`config.mk`:
```
export PLATFORM = ihp-sg13g2
export DESIGN_NAME = seg_scan_driver
export DESIGN_NICKNAME = d
export VERILOG_FILES = /design/src/rtl/seg_pkg.sv /design/src/rtl/seg_hex_decoder.sv /design/src/rtl/seg_scan_driver.sv
export SDC_FILE = /design/constraint.sdc
export NUM_CORES = 1
export LEC_CHECK = 0
export BUFFER_PORTS_ARGS = -buffer_cell sg13g2_buf_2
export CAP_MARGIN = 20
export CORE_MARGIN = 30
export CORE_UTILIZATION = 50
export CTS_CLUSTER_DIAMETER = 100
export DETAILED_ROUTE_END_ITERATION = 16
export GPL_TIMING_DRIVEN = 0
export PLACE_DENSITY = 0.79
export SETUP_SLACK_MARGIN = 0.2
export SYNTH_ARGS = -nofsm -noshare
export SYNTH_HDL_FRONTEND = slang
export SYNTH_SLANG_ARGS = --single-unit
```
`constraint.sdc`:
```
create_clock -name Master_Clock_In -period 2.1 [get_ports Master_Clock_In]
set_clock_uncertainty 0.15 [all_clocks]
set_input_delay 0.315 -clock Master_Clock_In [delete_from_list [all_inputs] [get_ports Master_Clock_In]]
set_output_delay 0.315 -clock Master_Clock_In [all_outputs]
set_load 0.02 [all_outputs]
```
`src/rtl/seg_pkg.sv`:
```
// Shared seven-segment definitions: active-low glyphs in {a,b,c,d,e,f,g} order
// (bit 6 = a, bit 0 = g) plus the hex-to-segment lookup.
package seg_pkg;

    localparam int SEG_A_BIT = 6;
    localparam int SEG_B_BIT = 5;
    localparam int SEG_C_BIT = 4;
    localparam int SEG_D_BIT = 3;
    localparam int SEG_E_BIT = 2;
    localparam int SEG_F_BIT = 1;
    localparam int SEG_G_BIT = 0;

    localparam logic [6:0] SEG_HEX_0 = 7'b0000001;
    localparam logic [6:0] SEG_HEX_1 = 7'b1001111;
    localparam logic [6:0] SEG_HEX_2 = 7'b0010010;
    localparam logic [6:0] SEG_HEX_3 = 7'b0000110;
    localparam logic [6:0] SEG_HEX_4 = 7'b1001100;
    localparam logic [6:0] SEG_HEX_5 = 7'b0100100;
    localparam logic [6:0] SEG_HEX_6 = 7'b0100000;
    localparam logic [6:0] SEG_HEX_7 = 7'b0001111;
    localparam logic [6:0] SEG_HEX_8 = 7'b0000000;
    localparam logic [6:0] SEG_HEX_9 = 7'b0000100;
    localparam logic [6:0] SEG_HEX_A = 7'b0001000;
    localparam logic [6:0] SEG_HEX_B = 7'b1100000;
    localparam logic [6:0] SEG_HEX_C = 7'b0110001;
    localparam logic [6:0] SEG_HEX_D = 7'b1000010;
    localparam logic [6:0] SEG_HEX_E = 7'b0110000;
    localparam logic [6:0] SEG_HEX_F = 7'b0111000;
    localparam logic [6:0] SEG_BLANK = 7'b1111111;

    function automatic logic [6:0] hex_to_seg(input logic [3:0] value);
        logic [6:0] seg;
        seg = SEG_BLANK;
        case (value)
            4'h0: seg = SEG_HEX_0;
            4'h1: seg = SEG_HEX_1;
            4'h2: seg = SEG_HEX_2;
            4'h3: seg = SEG_HEX_3;
            4'h4: seg = SEG_HEX_4;
            4'h5: seg = SEG_HEX_5;
            4'h6: seg = SEG_HEX_6;
            4'h7: seg = SEG_HEX_7;
            4'h8: seg = SEG_HEX_8;
            4'h9: seg = SEG_HEX_9;
            4'hA: seg = SEG_HEX_A;
            4'hB: seg = SEG_HEX_B;
            4'hC: seg = SEG_HEX_C;
            4'hD: seg = SEG_HEX_D;
            4'hE: seg = SEG_HEX_E;
            default: seg = SEG_HEX_F;
        endcase
        return seg;
    endfunction

endpackage

```
`src/rtl/seg_hex_decoder.sv`:
```
// Registered hex nibble to active-low segment decode; blank forces all segments off.
module seg_hex_decoder
    import seg_pkg::*;
(
    input  logic       clk,
    input  logic       rst,
    input  logic [3:0] value,
    input  logic       blank,
    output logic [6:0] segments
);

    always_ff @(posedge clk or posedge rst) begin
        if (rst) begin
            segments <= SEG_BLANK;
        end else begin
            segments <= blank ? SEG_BLANK : hex_to_seg(value);
        end
    end

endmodule

```
`src/rtl/seg_scan_driver.sv`:
```
// Time-multiplexed seven-segment scanner with per-frame input snapshot,
// leading-zero blanking, anode dead-time and PWM brightness.
module seg_scan_driver
    import seg_pkg::*;
#(
    parameter int NUM_DIGITS    = 8,
    parameter int PRESCALE_BITS = 15,
    parameter int BRIGHT_BITS   = 3,
    parameter int DEAD_CYCLES   = 4
) (
    input  logic                      Master_Clock_In,
    input  logic                      Reset_In,
    input  logic [4*NUM_DIGITS-1:0]   Digits_In,
    input  logic [NUM_DIGITS-1:0]     Dp_In,
    input  logic [NUM_DIGITS-1:0]     Digit_En_In,
    input  logic                      Blank_Lead_In,
    input  logic [BRIGHT_BITS-1:0]    Brightness_In,
    output logic [6:0]                Segments_Out,
    output logic                      Dp_Out,
    output logic [NUM_DIGITS-1:0]     An_Out,
    output logic                      Frame_Tick_Out
);

    localparam int IDX_W = (NUM_DIGITS > 1) ? $clog2(NUM_DIGITS) : 1;
    localparam logic [IDX_W-1:0] LAST_IDX = IDX_W'(NUM_DIGITS - 1);

    logic [PRESCALE_BITS-1:0] prescale;
    logic [IDX_W-1:0]         index;
    logic                     slot_end;
    logic                     frame_wrap;

    logic [4*NUM_DIGITS-1:0]  snap_digits;
    logic [NUM_DIGITS-1:0]    snap_dp;
    logic [NUM_DIGITS-1:0]    snap_en;
    logic                     snap_blank_lead;
    logic [BRIGHT_BITS-1:0]   snap_bright;

    logic [NUM_DIGITS-1:0]    lead_zero;
    logic                     blank_run;
    logic [3:0]               cur_digit;
    logic                     cur_en;
    logic                     cur_dp;
    logic [BRIGHT_BITS-1:0]   pwm_phase;
    logic                     an_on;

    assign slot_end   = &prescale;
    assign frame_wrap = slot_end && (index == LAST_IDX);

    // Reset parks the scan on the last slot's final clock so release starts a frame.
    always_ff @(posedge Master_Clock_In or posedge Reset_In) begin
        if (Reset_In) begin
            prescale <= '1;
            index    <= LAST_IDX;
        end else begin
            prescale <= prescale + 1'b1;
            if (slot_end) begin
                index <= (index == LAST_IDX) ? '0 : index + 1'b1;
            end
        end
    end

    always_ff @(posedge Master_Clock_In or posedge Reset_In) begin
        if (Reset_In) begin
            snap_digits     <= '0;
            snap_dp         <= '0;
            snap_en         <= '0;
            snap_blank_lead <= 1'b0;
            snap_bright     <= '0;
        end else if (frame_wrap) begin
            snap_digits     <= Digits_In;
            snap_dp         <= Dp_In;
            snap_en         <= Digit_En_In;
            snap_blank_lead <= Blank_Lead_In;
            snap_bright     <= Brightness_In;
        end
    end

    // Blanking runs from the leftmost digit down until a shown value or a point appears.
    always_comb begin
        lead_zero = '0;
        blank_run = snap_blank_lead;
        for (int i = NUM_DIGITS - 1; i >= 0; i--) begin
            blank_run = blank_run
                      && ((snap_digits[4*i +: 4] == 4'h0) || !snap_en[i])
                      && !snap_dp[i];
            lead_zero[i] = blank_run;
        end
        lead_zero[0] = 1'b0;
    end

    assign cur_digit = snap_digits[{index, 2'b00} +: 4];
    assign cur_en    = snap_en[index];
    assign cur_dp    = snap_dp[index];
    assign pwm_phase = prescale[PRESCALE_BITS-1 -: BRIGHT_BITS];
    assign an_on     = cur_en
                     && (prescale >= PRESCALE_BITS'(DEAD_CYCLES))
                     && (pwm_phase <= snap_bright);

    always_ff @(posedge Master_Clock_In or posedge Reset_In) begin
        if (Reset_In) begin
            An_Out         <= '1;
            Dp_Out         <= 1'b1;
            Frame_Tick_Out <= 1'b0;
        end else begin
            An_Out         <= an_on ? ~(NUM_DIGITS'(1) << index) : '1;
            Dp_Out         <= ~(cur_en && cur_dp);
            Frame_Tick_Out <= frame_wrap;
        end
    end

    seg_hex_decoder u_decoder (
        .clk      (Master_Clock_In),
        .rst      (Reset_In),
        .value    (cur_digit),
        .blank    (lead_zero[index] || !cur_en),
        .segments (Segments_Out)
    );

endmodule

```
### Word-level counts from Yosys, hierarchy flattened

Memories as Yosys holds them, arrays and structs flattened.
Index checks and enable logic that the tools add are counted.
W data, S select, Z words.

| storage, ports and cells | value |
|---|---|
| bits in registers | 87 |
| ROM bits | 112 |
| input port bits | 54 |
| output and inout bits | 17 |
| logic and storage cells | 80 |
| memories kept | 1 |

| operators by class | value |
|---|---|
| add/sub/neg operators | 2 |
| $lt $le $gt $ge | 3 |
| eq/ne operators | 1 |
| shift-type cells | 2 |
| multiplexer cells | 9 |
| bitwise gates (word level) | 2 |
| reductions and logical operators | 49 |

Memory list:

| memory | depth | bits a word | rd ports | clocked after Yosys merged registers in | wr ports | line | source |
|---|---|---|---|---|---|---|---|
| (name not given) | 16 | 7 | 1 | 0 | 0 | seg_pkg.sv:34 | `case (value)` |

Operators with widths:

| cell | number |
|---|---|
| $shiftx A32 B6 Y4 | 1 |
| $logic_not A4 Y1 | 7 |
| $logic_and A1 B1 Y1 | 18 |
| $add A15 B1 Y15 const B | 1 |
| $ge A15 B3 Y1 const B | 1 |
| $logic_not A1 Y1 | 15 |
| $reduce_and A15 Y1 | 1 |
| $bmux W1 S3 | 3 |
| $logic_or A1 B1 Y1 | 8 |
| $mux W8 | 1 |
| $not A8 Y8 | 1 |
| $shl A1 B3 Y8 const A | 1 |
| $mux W7 | 1 |
| $lt A3 B4 Y1 const B | 1 |
| $add A3 B1 Y3 const B | 1 |
| $eq A3 B3 Y1 const B | 1 |
| $le A3 B3 Y1 | 1 |
| $mux W1 | 3 |
| $mux W3 | 1 |
| $not A1 Y1 | 1 |

### Longest topological paths before layout

Gate-level depths: netlist (run 1).

| logic depth | value |
|---|---|
| word-level depth | 20 |
| depth in mapped cells | 9 |
| gate-level depth less buffers | 6 |

### By module

From an unflattened synthesis (run 1), not the netlist that was laid out.

| unflattened totals | value |
|---|---|
| cells, all modules | 324 |
| area, all modules | 7580.5 sq um |

Modules (own cells, without submodules):

| module | times used | cells each | area each (sq um) | sequential area each (sq um) |
|---|---|---|---|---|
| seg_scan_driver | 1 | 270 | 6767.6 | 3919.1 |
| seg_hex_decoder | 1 | 54 | 812.9 | 342.9 |

### Least setup slack after synthesis (run 1)

OpenSTA, ideal clock, no wires.

| timing | value |
|---|---|
| kind | register to register |
| start point | reg prescale[0] |
| end point | reg snap_en[2] |
| library setup time | 122 ps |
| data arrival time | 1555 ps |
| required time | 1828 ps |
| path slack | 273 ps |
| cell stages (with the launch flop) | 9 |
| buffers on the path | 2 |
| clock period less this slack | 1827 ps |
| cell sequence | dfrbpq_1 > or4_2 > nor4_2 > nand4_1 > nor4_2 > and2_1 > buf_8 > buf_16 > mux2_1 |

| on the way | value |
|---|---|
| word-level cells in the longest chain between the ends | 2 |

Ends and longest elaborated chain:

| element | line | source |
|---|---|---|
| start, declared | seg_scan_driver.sv:27 | `logic [PRESCALE_BITS-1:0] prescale;` |
| start signal, assigned | seg_scan_driver.sv:55 | `prescale <= prescale + 1'b1;` |
| $reduce_and A15 Y1 | seg_scan_driver.sv:46 | `assign slot_end = &prescale;` |
| $logic_and A1 B1 Y1 | seg_scan_driver.sv:47 | `assign frame_wrap = slot_end && (index == LAST_IDX);` |
| end signal, assigned | seg_scan_driver.sv:72 | `snap_en <= Digit_En_In;` |
| end, declared | seg_scan_driver.sv:34 | `logic [NUM_DIGITS-1:0] snap_en;` |

Every way passes these cells.
A chain may end at the register's enable or synchronous reset.

### Worst setup path in the final report (run 1)

| timing | value |
|---|---|
| start point | reg prescale[7] |
| end point | reg snap_dp[4] |

| on the way | value |
|---|---|
| word-level cells in the longest chain between the ends | 2 |

Ends and longest elaborated chain:

| element | line | source |
|---|---|---|
| $reduce_and A15 Y1 | seg_scan_driver.sv:46 |  |
| $logic_and A1 B1 Y1 | seg_scan_driver.sv:47 |  |
| end signal, assigned | seg_scan_driver.sv:71 | `snap_dp <= Dp_In;` |
| end, declared | seg_scan_driver.sv:33 | `logic [NUM_DIGITS-1:0] snap_dp;` |

Every way passes these cells.

==> results of run 1 <==
-- what timing repair did --
item                                    4_1_cts  5_1_grt
pin swaps                                     5        5
hold buffers                                  6       23
endpoints found under the setup margin       68       67
setup buffers                                 5       12
resized for setup                            20       18
hold endpoints to repair                      6       23
-- state kept, by name, summed over array words and instances (netlist names) --
register	flops
snap_en	8
index	3
An_Out	8
prescale	15
snap_digits	32
Dp_Out	1
snap_dp	8
u_decoder.segments	7
snap_bright	3
Frame_Tick_Out	1
snap_blank_lead	1
-- per-layer routing --
layer	up-vias	wire [µm]	global-route usage (%)
Metal3	102	6750	9.44
Metal1	1609	-	-
Metal5	-	0	0
Metal2	1476	8700	15.5
Metal4	0	753	0
-- cell families (layout without fill, tap and decap cells) --
logic type                count (synthesis)  after routing
and+or+nand+nor                          89             89
DFF                                      87             87
muxes                                    69             69
buffers and inverters                    41            209
AOI/OAI and AO/OA                        37             37
xor gates and xnor gates                 13             13
-- metrics by stage --
step | cell area (µm²) | std cells
detailed placement | 8490 | 432
floorplan | 7670 | 336
global route | 9840 | 504
global placement | 8300 | 406
finish | 9840 | 504
CTS | 9160 | 469
-- layout by cell type (no fill, tap or decap), types with 5 or more instances in the layout --
| cell | instances |
|---|---|
| dlygate4sd3_1 | 29 |
| nand2b_1 | 8 |
| mux4_1 | 9 |
| and2_1 | 6 |
| o21ai_1 | 12 |
| buf_2 | 78 |
| buf_1 | 33 |
| buf_16 | 12 |
| or4_1 | 7 |
| nor3_1 | 11 |
| nand3_1 | 5 |
| mux2_1 | 57 |
| a21o_1 | 5 |
| nand2_1 | 12 |
| xnor2_1 | 10 |
| a21oi_1 | 9 |
| inv_1 | 33 |
| nor2_1 | 20 |
| a221oi_1 | 9 |
| dfrbpq_1 | 83 |
| buf_8 | 21 |
-- power by group through the flow --
stage / combinational [µW] / clock (µW) / sequential, µW
finish: 205 / 1000 / 2250
floorplan: 96.2 / 0 / 2260
detailed placement: 167 / 0 / 2270
global placement: 153 / 0 / 2270
global route: 223 / 1080 / 2260
CTS: 174 / 1010 / 2250
-- path summary, 6_finish.rpt --
kind                                            start                         endpoint  slack (ns)
worst max register to register  prescale[7]$_DFF_PP1_           snap_dp[4]$_DFFE_PP0P_        0.27
worst min-delay path                     Digits_In[5]       snap_digits[5]$_DFFE_PP0P_        0.02
min in group asynchronous                    Reset_In  u_decoder.segments[0]$_DFF_PP1_        0.18
worst max-delay path            prescale[7]$_DFF_PP1_           snap_dp[4]$_DFFE_PP0P_        0.27
max in group asynchronous                    Reset_In              An_Out[2]$_DFF_PP1_        0.79
worst min register to register  prescale[0]$_DFF_PP1_            prescale[0]$_DFF_PP1_        0.13
-- cells in the mapped netlist, types with 3 or more instances --
cell / count
a221oi_1: 9
nor3_1: 12
mux4_1: 9
a21o_1: 5
nor2_1: 20
xor2_1: 3
or4_1: 7
nand2_1: 13
nor4_1: 3
mux2_1: 57
inv_1: 25
nand4_1: 4
o21ai_1: 12
buf_1: 5
buf_16: 5
mux2_2: 3
a21oi_1: 9
buf_8: 5
xnor2_1: 10
nand3_1: 5
and2_1: 6
dfrbpq_1: 87
nand2b_1: 8
-- worst max-delay path, stage by stage, from the launching register on --
cell,delay [ns]
dfrbpq_1,0.21
nor4_1,0.32
nand4_1,0.20
buf_2,0.12
nor4_2,0.13
and2_1,0.15
buf_8,0.12
buf_16,0.09
buf_16,0.07
mux2_1,0.16
-- area by class of cell --
class                   count  area (µm²)  area share (%)
plain buffers              15         385            3.91
clock buffers              17         392            3.98
clock inverters             9        49.0           0.498
inverters                  26         145            1.47
multi-input cells         208        2900            29.5
flip-flops and latches     87        4270            43.4
repair buffers            142        1700            17.3
==> impl_metrics.toml, run 1 <==
[outcome]
status = "complete, but fails checks"
violations = "fanout limit"

[placement]
routabilityCongestion = 0.529
port_buffers = 70
pre_cts_ws_ns = -0.324
hpwl_um = 11900

[synthesis]
synthSimpleGateAreaFrac_pct = 11.1
synth_ff_type = "dfrbpq_1"
ys_warn_count = 1
synth_cell_types = 33
synth_top_cell_by_area = "dfrbpq_1"
synthCells = 336
seq_area_frac_synth_pct = 55.6
synth_area_um2 = 7670
synthTopCellsByArea = "dfrbpq_1 56%, mux2_1 13%, mux4_1 4.5%, buf_16 3.0%, nor2_1 1.9%"
synth_xor_xnor_area_share_pct = 2.46
synth_top_area_share_pct = 55.6
avgSynthCellArea_um2 = 22.8
ys_ff_latch = 87
muxShareOfSynthArea_pct = 18.7
synth_nets = 390
synth_comb_area_leader = "multiplexers"
synth_compound_area_share_pct = 5.30

[sta]
rsz0062_at_grt = "yes"
min_period_ns = 1.83
finalSetupViolCount = 0
fin_ws_ns = 0.267
fanout_violations = 1
maxSlewViolCount = 0
fmax_ghz = 0.546
tightest_slew_ns = 0.333
timing.hold.ws_ns = 0.0189
hold_viol = 0
maxSlewHeadroom_pct = 86.7
fin_tns_setup_ns = 0
post-route-period-util_pct = 87.3

[floorplanning]
initial_core_util_pct = 51.4
die_h_um = 184
io_pins = 71
die-area_um2 = 33800
row_count = 32
tapCellCount = 0
die_w_um = 184
core_area_um2 = 14900

[clock_tree]
clk_path_buf_depth = 2
clk_pin_slew_ns = 0.04
htreeDepth = 4
cts.root.buffer_cell = "buf_4"
clock-sinks = 87
cts_made_buffers = 17
cts_tree = "built"
insertion_delay_ns = 0.34

[drt]
via_count = 3187
drt-total-wl_um = 16200
via_per_inst = 6.32
firstDrtPassIters = 4
drcViolationCount = 0
drtIter0Drc = 229
drt.antenna.violating_nets = 0
wl_per_cell_um = 32.2

[grt]
grt_max_degree = 17
grt_pass1_vias = 3133
grt.total_usage_pct = 6.09
grt_antenna_before_repair = 0
grt_pass1_wl_um = 22700
overflow = 0

[setup_path]
crit_path_start_kind = "flip-flop"
critPathKind = "reg2reg"
worstPathRequired_ns = 2.17
worstPathArrival_ns = 1.90
path_max_fanout = 8
r2r_cells = 9
end_kind = "flip-flop"

[finish]
nets = 551
syn_to_final_growth_pct = 28.3
drive_above_1_share_pct = 25.4
final_util_pct = 66.0
diodes = 0
fillerInstances = 646

[power]
seq_power_share_pct = 65.1
powerDensity_nw_per_um2 = 351
power.internal_uw = 2930
peakVddDrop_mv = 6.14
combPwrFrac_pct = 5.9
clock_power_share_pct = 28.9
power_uw = 3460
net-switching-power_uw = 530
switching_share_pct = 15.3
p_leak_uw = 0.413

[worst_hold_path]
hold_depth = 2
hold_path.class = "in2reg"

[flow_run]
maxCapViolations = 0
(Power assumes the default switching activity.)
==> run 2: changes to the inputs <==
--- a/config.mk
+++ b/config.mk
@@ -12,7 +12,7 @@
 export CTS_CLUSTER_DIAMETER = 100
 export DETAILED_ROUTE_END_ITERATION = 16
 export GPL_TIMING_DRIVEN = 0
-export PLACE_DENSITY = 0.79
+export PLACE_DENSITY = 0.76
 export SETUP_SLACK_MARGIN = 0.2
 export SYNTH_ARGS = -nofsm -noshare
 export SYNTH_HDL_FRONTEND = slang
==> constraint.sdc (replaced) <==
create_clock -name Master_Clock_In -period 2.35 [get_ports Master_Clock_In]
set_clock_uncertainty 0.15 [all_clocks]
set_input_delay 0.3525 -clock Master_Clock_In [delete_from_list [all_inputs] [get_ports Master_Clock_In]]
set_output_delay 0.3525 -clock Master_Clock_In [all_outputs]
set_load 0.02 [all_outputs]
==> impl_metrics.toml, run 2 (synthesis results as in run 1) <==
[worst_hold_path]
worstHoldEndpoint = "snap_dp[1]$_DFFE_PP0P_"
hold_start = "Dp_In[1]"
hold_depth = 2
hold_path.class = "in2reg"

[drt]
via_per_inst = 6.20
via_count = 2863
wl_metal3_um = 6440
drcViolationCount = 0
firstDrtPassIters = 4
wl_per_cell_um = 31.1
drt.antenna.violating_nets = 0
drt-total-wl_um = 14400
dr_wl_metal4_um = 245
drtIter0Drc = 143
wl_metal2_um = 7670

[setup_path]
crit_path_start_kind = "flip-flop"
path_common_cell = "nor4_2"
cpLargestDelayFamily = "simple AND/OR/NAND/NOR gates"
crit_chain = "or4_2, nor4_2, nand4_1, buf_1, nor4_2, and2_1, buf_8, buf_16, buf_2, mux2_1"
slowest_stage = "or4_2"
crit_buf_inv = 4
worstReg2RegStart = "prescale[0]$_DFF_PP1_"
end_kind = "flip-flop"
cp-startpoint = "prescale[0]$_DFF_PP1_"
critPathKind = "reg2reg"
r2r_cells = 10
regToRegSetupSlack_ns = 0.30
cp_num_cells = 10
r2r_end = "snap_digits[0]$_DFFE_PP0P_"
worstPathArrival_ns = 2.11
worstPathRequired_ns = 2.41
path_max_fanout = 8
slowest_delay_ns = 0.29

[grt]
grt_antenna_before_repair = 0
grt_pass1_vias = 3090
grt_max_degree = 17
overflow = 0
grt_pass1_wl_um = 21700
grt.total_usage_pct = 5.83

[sta]
min_period_ns = 2.05
fmax_ghz = 0.488
fanout_violations = 1
post-route-period-util_pct = 87.1
maxSlewViolCount = 0
finalSetupViolCount = 0
rsz0062_at_grt = "no"
maxSlewHeadroom_pct = 86.9
tightest_slew_ns = 0.328
fin_tns_setup_ns = 0
hold_viol = 0

[placement]
port_buffers = 70
routabilityCongestion = 0.530
hpwl_um = 11600

[clock_tree]
cts_made_buffers = 17
htreeDepth = 4
clk_path_buf_depth = 2
cts_tree = "built"
insertion_delay_ns = 0.34
cts.root.buffer_cell = "buf_4"
clk_pin_slew_ns = 0.04
clock-sinks = 87

[floorplanning]
row_count = 32
die-area_um2 = 33800
io_pins = 71
die_w_um = 184
tapCellCount = 0
die_h_um = 184
core_area_um2 = 14900
initial_core_util_pct = 51.4

[finish]
mostFrequentLayoutCells = "87 x dfrbpq_1, 76 x buf_2, 57 x mux2_1, 33 x inv_1, 29 x buf_1"
largest_reg_flops = 32
nets = 509
largestRegisters = "snap_digits: 32 flops, prescale: 15 flops"
syn_to_final_growth_pct = 17.0
final_common_cell = "dfrbpq_1"
multi_input_area_um2 = 2880
regArea_um2 = 4260
diodes = 0
largest_register = "snap_digits"
drive_above_1_share_pct = 24.2
fillerInstances = 735

[flow_run]
maxCapViolations = 0

[power]
powerDensity_nw_per_um2 = 340
peakVddDrop_mv = 3.30
p_leak_uw = 0.440
power_uw = 3050

[outcome]
violations = "fanout limit"
status = "complete, but fails checks"
==> run 2: area by class of cell <==
class / count / area share [%]
inverter: 26 / 1.62
buffer: 15 / 4.25
timing repair buffer: 100 / 9.62
multi-input combinational: 208 / 32.1
clock buffer: 17 / 4.37
clock inverter: 9 / 0.546
sequential: 87 / 47.5
==> run 2: worst max-delay path by stage <==
stage                                  end  slack (ns)
2_1_floorplan       snap_en[2]$_DFFE_PP0P_        0.52
3_3_place_gp   snap_digits[20]$_DFFE_PP0P_        0.36
3_5_place_dp    snap_digits[0]$_DFFE_PP0P_        0.03
4_1_cts        snap_digits[20]$_DFFE_PP0P_        0.21
5_1_grt         snap_digits[0]$_DFFE_PP0P_        0.20
6_report        snap_digits[0]$_DFFE_PP0P_        0.30
==> run 2: power by group <==
part           switching [µW]  internal [µW]
logic                    69.4           77.9
registers                25.2           1990
clock network             366            524
==> run 2: repair_timing <==
action	4_1_cts	5_1_grt
setup buffers	2	2
hold buffers	0	0
pin swaps	1	1
gates resized for setup	4	2
setup endpoints to repair	39	43
==> run 2: stage by stage <==
step                util [%]  setup slack (ns)  instances  hold WS (ns)  area, µm²
floorplan                  -             0.523        336         0.114       7670
global placement        55.7             0.357        406         0.132       8300
detailed placement      56.9            0.0288        432         0.139       8490
CTS                     60.0             0.212        460        0.0386       8960
global route            60.1             0.196        462        0.0210       8970
finish                  60.1             0.302        462        0.0542       8970
==> run 2: layer usage <==
metal	vias up	global-route usage (%)	part of all wire (%)
Metal1	1523	-	-
Metal2	1293	14.5	53
Metal3	47	9.31	45
Metal4	0	0	1.7
Metal5	-	0	0
==> run 3: changes to the inputs <==
--- a/config.mk
+++ b/config.mk
@@ -13,6 +13,7 @@
 export DETAILED_ROUTE_END_ITERATION = 16
 export GPL_TIMING_DRIVEN = 0
 export PLACE_DENSITY = 0.76
+export RECOVER_POWER = 100
 export SETUP_SLACK_MARGIN = 0.2
 export SYNTH_ARGS = -nofsm -noshare
 export SYNTH_HDL_FRONTEND = slang
==> impl_metrics.toml, run 3 (synthesis results as in run 1) <==
[outcome]
status = "complete, but fails checks"
violations = "fanout limit"

[sta]
fin_tns_setup_ns = 0
hold_viol = 0
post-route-period-util_pct = 91.6
timing.hold.ws_ns = 0.0530
fmax_ghz = 0.465
maxSlewViolCount = 0
fanout_violations = 1
finalSetupViolCount = 0
tightest_slew_ns = 0.331
maxSlewHeadroom_pct = 86.8
min_period_ns = 2.15
rsz0062_at_grt = "no"

[grt]
grt_pass1_wl_um = 21700
grt_antenna_before_repair = 0
overflow = 0
grt.total_usage_pct = 5.83
grt_max_degree = 17
grt_pass1_vias = 3090

[clock_tree]
cts_made_buffers = 17
cts.root.buffer_cell = "buf_4"
htreeDepth = 4
cts_tree = "built"
clk_path_buf_depth = 2
insertion_delay_ns = 0.34
clk_pin_slew_ns = 0.04
clock-sinks = 87

[floorplanning]
die_w_um = 184
tapCellCount = 0
initial_core_util_pct = 51.4
row_count = 32
io_pins = 71
core_area_um2 = 14900
die-area_um2 = 33800
die_h_um = 184

[finish]
final_util_pct = 59.7
diodes = 0
fin_area_um2 = 8900
largest_reg_flops = 32
final_common_cell = "dfrbpq_1"
largest_register = "snap_digits"
nets = 509
fillerInstances = 743
drive_above_1_share_pct = 19.5
largestRegisters = "snap_digits: 32 flops, prescale: 15 flops"
mostFrequentLayoutCells = "87 x dfrbpq_1, 58 x buf_2, 57 x mux2_1, 48 x buf_1, 34 x inv_1"
syn_to_final_growth_pct = 16.1

[drt]
firstDrtPassIters = 4
drt.antenna.violating_nets = 0
drcViolationCount = 0
drtIter0Drc = 135
wl_per_cell_um = 31.0
wl_metal3_um = 6400
wl_metal2_um = 7650
drt-total-wl_um = 14300
via_count = 2874
via_per_inst = 6.22
dr_wl_metal4_um = 274

[power]
powerDensity_nw_per_um2 = 342
net-switching-power_uw = 461
switching_share_pct = 15.1
p_leak_uw = 0.442
combPwrFrac_pct = 4.7
clock_power_share_pct = 29.3
peakVddDrop_mv = 4.15
power.internal_uw = 2590
seq_power_share_pct = 66.0

[setup_path]
path_max_fanout = 8
r2r_cells = 11
worstPathRequired_ns = 2.42
end_kind = "flip-flop"
worstReg2RegStart = "index[1]$_DFFE_PP1P_"
cp-startpoint = "index[1]$_DFFE_PP1P_"
r2r_end = "snap_digits[0]$_DFFE_PP0P_"
regToRegSetupSlack_ns = 0.20
critPathKind = "reg2reg"
endpoint = "snap_digits[0]$_DFFE_PP0P_"
worstPathArrival_ns = 2.22
crit_path_start_kind = "flip-flop"

[flow_run]
maxCapViolations = 0

[placement]
routabilityCongestion = 0.530
port_buffers = 70
placed_area_um2 = 8490
hpwl_um = 11600

[worst_hold_path]
hold_path.class = "in2reg"
-- run 3: cell count changes in the layout (fill, tap and decap cells not counted) --
cell and change:
buf_1 +19, buf_2 -18, buf_8 -2, dlygate4sd2_1 +1, inv_1 +1, inv_2 -1
nor4_1 +1, nor4_2 -1
-- run 3: what timing repair did --
item / 4_1_cts / 5_1_grt
hold buffers: 0 / 0
endpoints found under the hold margin: 0 / 0
cloned: 0 / 0
setup buffers: 2 / 2
gates resized for setup: 4 / 2
setup endpoints to repair: 39 / 43
pin swaps: 1 / 1
-- run 3: area by class of cell --
type / count / area, µm² / area share, %
sequential: 87 / 4260 / 47.9
multi-input combinational: 208 / 2870 / 32.2
timing repair buffer: 100 / 831 / 9.33
clock buffer: 17 / 392 / 4.40
buffer: 15 / 356 / 3.99
inverter: 26 / 143 / 1.61
clock inverter: 9 / 49.0 / 0.550
-- run 3: worst min-delay path by stage --
stage                               start                          end  slack (ns)  cells past startpoint
floorplan           prescale[3]$_DFF_PP1_        prescale[3]$_DFF_PP1_        0.11                      1
global placement    prescale[3]$_DFF_PP1_        prescale[3]$_DFF_PP1_        0.13                      1
detailed placement  prescale[3]$_DFF_PP1_        prescale[3]$_DFF_PP1_        0.14                      1
CTS                         Digits_In[10]  snap_digits[10]$_DFFE_PP0P_        0.04                      2
global route                     Dp_In[1]       snap_dp[1]$_DFFE_PP0P_        0.02                      2
finish                           Dp_In[1]       snap_dp[1]$_DFFE_PP0P_        0.05                      2
-- run 3: power by group through the flow --
stage / Clock, µW / Sequential, µW / Combinational, µW
global placement: 0 / 2030 / 137
finish: 892 / 2010 / 144
global route: 963 / 2010 / 158
floorplan: 0 / 2020 / 86.0
CTS: 908 / 2010 / 149
detailed placement: 0 / 2030 / 148
-- run 3: per-stage QoR --
step,worst slack [ns],instances,total power (µW)
2_1_floorplan,0.523,336,2100
3_3_place_gp,0.357,406,2170
3_5_place_dp,0.0288,432,2180
4_1_cts,0.212,460,3070
5_1_grt,0.125,462,3140
6_report,0.198,462,3050
-- run 3: critical path: stages, from the launching register on --
cell and delay, ns:
dfrbpq_1 0.17, buf_1 0.15, buf_8 0.12, buf_1 0.18, buf_8 0.13, buf_1 0.16, nor4_1 0.25, and2_1 0.16
buf_8 0.12, buf_16 0.09, buf_2 0.15, mux2_1 0.20
-- run 3: layer usage --
layer | global-route usage [%] | part of all wire, % | up-vias
Metal1 | - | - | 1521
Metal2 | 14.5 | 53 | 1299
Metal3 | 9.31 | 45 | 52
Metal4 | 0 | 1.9 | 2
Metal5 | 0 | 0.042 | -
